$ cat src/rtl/y86_pkg.sv
// Y86-64 shared pipeline definitions: status codes, special register/instruction
// ids and the stage record layout carried between pipeline stages.
package y86_pkg;

  typedef enum logic [2:0] {
    SBUB = 3'd0,
    SAOK = 3'd1,
    SHLT = 3'd2,
    SADR = 3'd3,
    SINS = 3'd4
  } stat_t;

  localparam logic [3:0] ICODE_NOP       = 4'h1;
  localparam logic [3:0] REG_NONE        = 4'hF;
  localparam int         HDR_W           = 11;
  localparam int         STAGE_PAYLOAD_W = 256;

  typedef struct packed {
    stat_t      stat;
    logic [3:0] icode;
    logic [3:0] ifun;
  } stage_hdr_t;

  // Full-width record for callers using the default payload width.
  typedef struct packed {
    stat_t                      stat;
    logic [3:0]                 icode;
    logic [3:0]                 ifun;
    logic [STAGE_PAYLOAD_W-1:0] payload;
  } stage_rec_t;

  localparam stage_hdr_t BUBBLE_HDR = '{stat: SBUB, icode: ICODE_NOP, ifun: 4'h0};

endpackage

$ cat src/rtl/y86_skid_slot.sv
// One record register plus valid flag. load wins over clr; clr only drops the
// valid flag so the last record stays visible on the data lines.
module y86_skid_slot #(
  parameter int             W       = 8,
  parameter logic [W-1:0]   RST_VAL = '0
) (
  input  logic         clk,
  input  logic         rst_n,
  input  logic         load,
  input  logic         clr,
  input  logic [W-1:0] d,
  output logic [W-1:0] q,
  output logic         vld
);

  logic [W-1:0] data_q;
  logic         vld_q;

  always_ff @(posedge clk or negedge rst_n) begin
    if (!rst_n) begin
      data_q <= RST_VAL;
      vld_q  <= 1'b0;
    end else if (load) begin
      data_q <= d;
      vld_q  <= 1'b1;
    end else if (clr) begin
      vld_q  <= 1'b0;
    end
  end

  assign q   = data_q;
  assign vld = vld_q;

endmodule

$ cat src/rtl/y86_pipe_stage_reg.sv
// Generic Y86-64 stage-boundary register: bubble/stall hazard control, valid/ready
// handshake with a 2-entry skid (main M + skid S) and a saturating bubble counter.
module y86_pipe_stage_reg
  import y86_pkg::*;
#(
  parameter int                   PAYLOAD_W      = 256,
  parameter logic [PAYLOAD_W-1:0] BUBBLE_PAYLOAD = {PAYLOAD_W{1'b1}},
  parameter int                   CNT_W          = 32
) (
  input  logic                 clk,
  input  logic                 rst_n,
  input  logic                 stall,
  input  logic                 bubble,
  input  logic                 in_valid,
  output logic                 in_ready,
  input  logic [2:0]           in_stat,
  input  logic [3:0]           in_icode,
  input  logic [3:0]           in_ifun,
  input  logic [PAYLOAD_W-1:0] in_payload,
  output logic                 out_valid,
  input  logic                 out_ready,
  output logic [2:0]           out_stat,
  output logic [3:0]           out_icode,
  output logic [3:0]           out_ifun,
  output logic [PAYLOAD_W-1:0] out_payload,
  output logic [CNT_W-1:0]     bubble_cnt
);

  localparam int               REC_W   = HDR_W + PAYLOAD_W;
  localparam logic [REC_W-1:0] BUB_REC = {BUBBLE_HDR, BUBBLE_PAYLOAD};

  logic [REC_W-1:0] in_rec, m_q, s_q, m_d;
  logic             m_vld, s_vld;
  logic             m_load, m_clr, s_load, s_clr;
  logic             acc, take;
  logic [CNT_W-1:0] bubble_cnt_q;

  assign in_rec   = {in_stat, in_icode, in_ifun, in_payload};
  assign in_ready = !s_vld && !stall;
  assign acc      = in_valid && in_ready;
  assign take     = m_vld && out_ready;

  always_comb begin
    m_load = 1'b0;
    m_clr  = 1'b0;
    s_load = 1'b0;
    s_clr  = 1'b0;
    m_d    = in_rec;
    if (bubble) begin
      // Squash: both slots lose their beats, incoming beat is dropped.
      m_load = 1'b1;
      m_d    = BUB_REC;
      s_clr  = 1'b1;
    end else if (stall) begin
      // hold everything
    end else if (!m_vld || take) begin
      if (s_vld) begin
        m_load = 1'b1;
        m_d    = s_q;
        s_load = acc;
        s_clr  = !acc;
      end else if (acc) begin
        m_load = 1'b1;
      end else begin
        m_clr  = 1'b1;
      end
    end else begin
      s_load = acc;
    end
  end

  y86_skid_slot #(.W(REC_W), .RST_VAL(BUB_REC)) u_m (
    .clk (clk), .rst_n (rst_n), .load (m_load), .clr (m_clr),
    .d   (m_d), .q     (m_q),   .vld  (m_vld)
  );

  y86_skid_slot #(.W(REC_W), .RST_VAL(BUB_REC)) u_s (
    .clk (clk),    .rst_n (rst_n), .load (s_load), .clr (s_clr),
    .d   (in_rec), .q     (s_q),   .vld  (s_vld)
  );

  always_ff @(posedge clk or negedge rst_n) begin
    if (!rst_n)                         bubble_cnt_q <= '0;
    else if (bubble && !(&bubble_cnt_q)) bubble_cnt_q <= bubble_cnt_q + CNT_W'(1);
  end

  assign {out_stat, out_icode, out_ifun, out_payload} = m_q;
  assign out_valid  = m_vld;
  assign bubble_cnt = bubble_cnt_q;

endmodule

$ cat config.mk
export PLATFORM = asap7
export DESIGN_NAME = y86_pipe_stage_reg
export DESIGN_NICKNAME = d
export VERILOG_FILES = /design/src/rtl/y86_pkg.sv /design/src/rtl/y86_skid_slot.sv /design/src/rtl/y86_pipe_stage_reg.sv
export SDC_FILE = /design/constraint.sdc
export NUM_CORES = 1
export LEC_CHECK = 0
export BUFFER_PORTS_ARGS = -buffer_cell BUFx2_ASAP7_75t_R
export CORE_MARGIN = 1.2
export CORE_UTILIZATION = 35
export CORNER = TC
export DETAILED_ROUTE_END_ITERATION = 10
export GPL_ROUTABILITY_DRIVEN = 0
export MAX_ROUTING_LAYER = M5
export PLACE_DENSITY = 0.6
export SLEW_MARGIN = 25
export SYNTH_ARGS = -nofsm -noshare
export SYNTH_HDL_FRONTEND = slang
export SYNTH_HIERARCHICAL = 1
export SYNTH_MINIMUM_KEEP_SIZE = 0
export SYNTH_SLANG_ARGS = --single-unit
$ cat constraint.sdc
# times in ps, capacitances in fF
create_clock -name clk -period 650 [get_ports clk]
set_input_delay 97.5 -clock clk [delete_from_list [all_inputs] [get_ports clk]]
set_output_delay 97.5 -clock clk [all_outputs]
set_load 5 [all_outputs]
* Yosys cells after proc, flatten, opt, wreduce, memory -nomap -nowiden
Index checks and enable logic that the tools add are counted.
Word-level totals: register bits 568, input bits 273
Cells by class: $add $sub $neg 1, mux-type cells 26, reductions and logical operators 13
Operators by type and width (count):
- 267-bit two-way mux | 4
- 32-bit by 1-bit adder with 32-bit output, second input constant | 1
- 32-bit AND reduction | 1
- 1-bit two-way mux | 22
- 1-bit zero test | 5
- 1-bit logical AND | 4
- 2-bit nonzero test | 2
- 1-bit logical OR | 1

* Logic depth before layout (Yosys ltp)
depth after elaboration 10, depth in mapped cells 10, mapped depth without buffers 8

* By module
Netlist, hierarchy kept.
Modules (own cells, without submodules):
- y86_skid_slot | times used 2, cells an instance 1131, area an instance 168.691 µm², seq. area each 101.593 µm²
- y86_pipe_stage_reg | times used 1, cells an instance 1102, area an instance 105.472 µm², seq. area each 12.131 µm²

* Worst setup path after synthesis
Ideal clock, no wire load.
path type flip-flop to flip-flop, start point reg u_m.vld_q (netlist: u_m/vld), end point reg u_m.data_q[235] (netlist: u_m/q[235]), setup time 19.6 ps, arrival 371.4 ps, path slack 259.0 ps, stages on the path, launching flop included 11, period minus slack after synthesis 391.0 ps, path through DFFASRHQNx1 INVx1 AND2x2 NOR2x1 BUFx2 BUFx2 AO21x1 INVx4 BUFx6f BUFx6f AO21x1
On the way: cells in the longest elaborated chain, start to end 5, elaborated cells between the ends (all ways) 9, classes of those cells 6 x mux; 3 x reduce/logical
RTL lines:
- start: declaration | line y86_skid_slot.sv:17 | logic vld_q;
- start signal: assignment | line y86_skid_slot.sv:22 | vld_q <= 1'b0;
- start signal: assignment | line y86_skid_slot.sv:25 | vld_q <= 1'b1;
- start signal: assignment | line y86_skid_slot.sv:27 | vld_q <= 1'b0;
- 1-bit zero test / 1-bit logical AND (equally long branches) | line y86_pipe_stage_reg.sv:56, y86_pipe_stage_reg.sv:41
- 1-bit logical OR * | line y86_pipe_stage_reg.sv:56 | end else if (!m_vld || take) begin
- 1-bit two-way mux * | line y86_pipe_stage_reg.sv:56
- 1-bit two-way mux * | line y86_pipe_stage_reg.sv:54 | end else if (stall) begin
- 1-bit two-way mux * | line y86_pipe_stage_reg.sv:49 | if (bubble) begin
- net m_load | line y86_pipe_stage_reg.sv:34 | logic m_load, m_clr, s_load, s_clr;
- end signal: assignment | line y86_skid_slot.sv:21 | data_q <= RST_VAL;
- end signal: assignment | line y86_skid_slot.sv:24 | data_q <= d;
- end: declaration | line y86_skid_slot.sv:16 | logic [W-1:0] data_q;
The timed path passes the listed nets; every way through them passes the cells marked *. A chain may end at the register's enable or synchronous reset.

* Worst setup path in the final report
start point reg u_m.vld_q (netlist: u_m/vld), end point reg u_m.data_q[45] (netlist: u_m/q[45])
On the way: cells in the longest elaborated chain, start to end 5, elaborated cells between the ends (all ways) 9, classes of those cells 6 x mux; 3 x reduce/logical
RTL lines:
- 1-bit zero test / 1-bit logical AND (equally long branches) | line y86_pipe_stage_reg.sv:56, y86_pipe_stage_reg.sv:41
- 1-bit logical OR * | line y86_pipe_stage_reg.sv:56
- 267-bit two-way mux * | line y86_pipe_stage_reg.sv:56
- 267-bit two-way mux * | line y86_pipe_stage_reg.sv:54
- 267-bit two-way mux * | line y86_pipe_stage_reg.sv:49
- net m_d[45] | line y86_pipe_stage_reg.sv:32 | logic [REC_W-1:0] in_rec, m_q, s_q, m_d;
Marked as above.

==> reports/qor.yml <==
worst_pin_slew_ps: 267.3
maxCapViolCount: 0
routedWlPerCell_um: 2.565
synth-async-reset-ratio: 1.000
pre_cts_slack_ps: 159.4
path_class: "flip-flop to flip-flop"
power_leakage_nw: 368.1
area.growth.synth_to_final_pct: 16.83
avgSynthCellArea_um2: 0.1316
grt_overflow_total: 0
post_cts_resized: 0
maxSlewViolCount: 0
finalWorstSetupSlack_ps: 155.5
ctsHtreeMaxLevel: 2
seq_area_frac_synth: 0.4862
synthTopCellsByArea: "DFFASRHQNx1 (49%), AO21x1 (16%), AND2x2 (11%)"
p_total_mw: 2.820
fin_nets: 4627
track_usage: 0.1270
wirelength_um: 12080
finalClockSkew_ps: 9.564
hold_viol_final: 0
maxSlewHeadroom: 0.1646
final.period_utilization: 0.7608
m3_length_um: 5711
fin_hold_ws_ps: 13.70
holdCritPathClass: "primary input to async pin"
ys_top_cells_by_count: "AO21x1 (798), INVx1 (573), DFFASRHQNx1 (568)"
ctsRootBufferMaster: "BUFx8"
cts_buffers: 36
vias: 32520
clk_latency_ps: 99
drt_first_iter_violations: 663
slowest_delay_ps: 67
synth_top_area_frac: 0.4862
setup_tns_ps: 0
synth_warnings: 34
rsz0062_at_grt: "no"
grt_pass1_wl_um: 17690
antenna_left: 0
startpoint_type: "flip-flop"
wl_m4_um: 1057
tritoncts: "built"
irDropWorstVdd_uv: 1961
cp_num_buf_inv: 4
synth_largest_area_cell: "DFFASRHQNx1"
ff2ff_path_depth: 11
crit_path_end_kind: "flip-flop"
core-area_um2: 1255
power_density_nw_per_um2: 5450
grt_max_degree: 121
setup_violations: 0
ys_types: 33
cp_top_family: "buffers and inverters"
drive_gt1_frac: 0.3531
fmax_mhz: 2022
rows: 131
clock-sinks: 568
clockBufferDepth: 3
m2Wirelength_um: 4660
dp_hpwl_um: 7935
grt_pass1_vias: 28720
synth_area_um2: 442.9
synth_seq_cells: 568
io_buffers: 573
clk_pin_slew_worst_paths_ps: 18
ys.flop_type: "DFFASRHQNx1"
fin_crit_ps: 494.5
io_pins: 574
crit_required_ps: 723
cts_hold_buffers: 0
syn_inst: 3364
die_h_um: 37.97
start_util: 0.3529
cp_max_fo: 72
drc: 0
cpMaxStageDelayCell: "DFFASRHQNx1"
status: "complete, no violations"
n_antenna_cell: 0
first_pass_iters: 4
die_area_um2: 1442
via_per_inst: 6.906
cts_setup_buffers: 0
cp.depth: 11
path_cells: "INVx1, AND2x2, NOR2x1, BUFx10, NAND2x1, BUFx3, BUFx6f, AO21x1, OR2x2, AND2x2, AO21x1"
die_w_um: 37.97
yosysMostFrequentCell: "AO21x1"
critPathArrivalTime_ps: 568
## power breakdown
group / total (mW) / internal, mW / switching [mW] / leakage [nW]
Combinational: 0.799 / 0.331 / 0.467 / 245
Clock: 0.866 / 0.463 / 0.403 / 23.6
Sequential: 1.16 / 1.09 / 0.0624 / 99.5
## path summary, 6_finish.rpt
check / startpoint / to / slack (ps)
min in group clk: in_payload[67] / u_s/q[67] / 32
max reg2reg: u_m/vld / u_m/q[45] / 155
max: u_m/vld / u_m/q[45] / 155
min: rst_n / bubble_cnt[15] / 14
max in group asynchronous: rst_n / u_m/q[187] / 408
min reg2reg: u_m/vld / u_m/vld / 58
## placed cells by master (no fill, tap or decap), drive strengths merged
cell type  synthesis  final
INV              575    586
AO211              1      1
AOI21              3      3
OA211              1      1
TIEHI              3    568
AND4               2      2
OR4               16     16
CKINVDC            0      3
NOR2               7      7
BUF              240    678
OR5                9      9
OA21              20     20
DFFASRHQN        568    568
AOI211             1      1
AO21             798    798
OR3               14     14
OAI21              9      9
NAND2              3      3
NOR3               3      3
AOI22              1      1
XNOR2             12     12
AND2             548    548
AND3             267    267
OR2              263    263
## cell families (layout without fill, tap and decap cells)
logic type | after synthesis | count (layout) | synth area share
other | 3 | 568 | 0.0002963
xor gates and xnor gates | 12 | 12 | 0.004445
and+or+nand+nor | 1132 | 1132 | 0.2259
DFF | 568 | 568 | 0.4862
AOI/OAI and AO/OA | 834 | 834 | 0.1669
buffers and inverters | 815 | 1267 | 0.1163
## sequential cells by signal (all words and copies together) (netlist names)
signal / count
u_m/vld: 1
u_s/q: 267
u_m/q: 267
bubble_cnt: 32
u_s/vld: 1
## cell type report
cell class | count | area (um^2)
fill | 6487 | 737.5
sequential | 568 | 215.3
multi-input combinational | 1978 | 175.9
timing repair buffer | 627 | 50.37
inverter | 575 | 25.40
tie | 568 | 24.84
clock buffer | 51 | 13.89
tap | 328 | 9.564
clock inverter | 14 | 2.085
## per-stage QoR
| step | std cells | util | instance area [um^2] |
|---|---|---|---|
| after floorplan | 3929 | - | 467.6 |
| after global placement | 4638 | 0.3975 | 498.8 |
| after detailed placement | 4639 | 0.3978 | 499.2 |
| after CTS | 4704 | 0.4106 | 515.2 |
| after global routing | 4709 | 0.4123 | 517.4 |
| final | 4709 | 0.4123 | 517.4 |
## metal layers
metal | vias up | track usage | share of wire
M1 | 11890 | - | -
M2 | 18210 | 0.2284 | 0.39
M3 | 1971 | 0.1934 | 0.47
M4 | 445 | 0.02474 | 0.088
M5 | 0 | 0.03233 | 0.054
M6 | 0 | - | 0
M7 | - | - | 0
No activity file was read; power rests on OpenSTA's default activity.
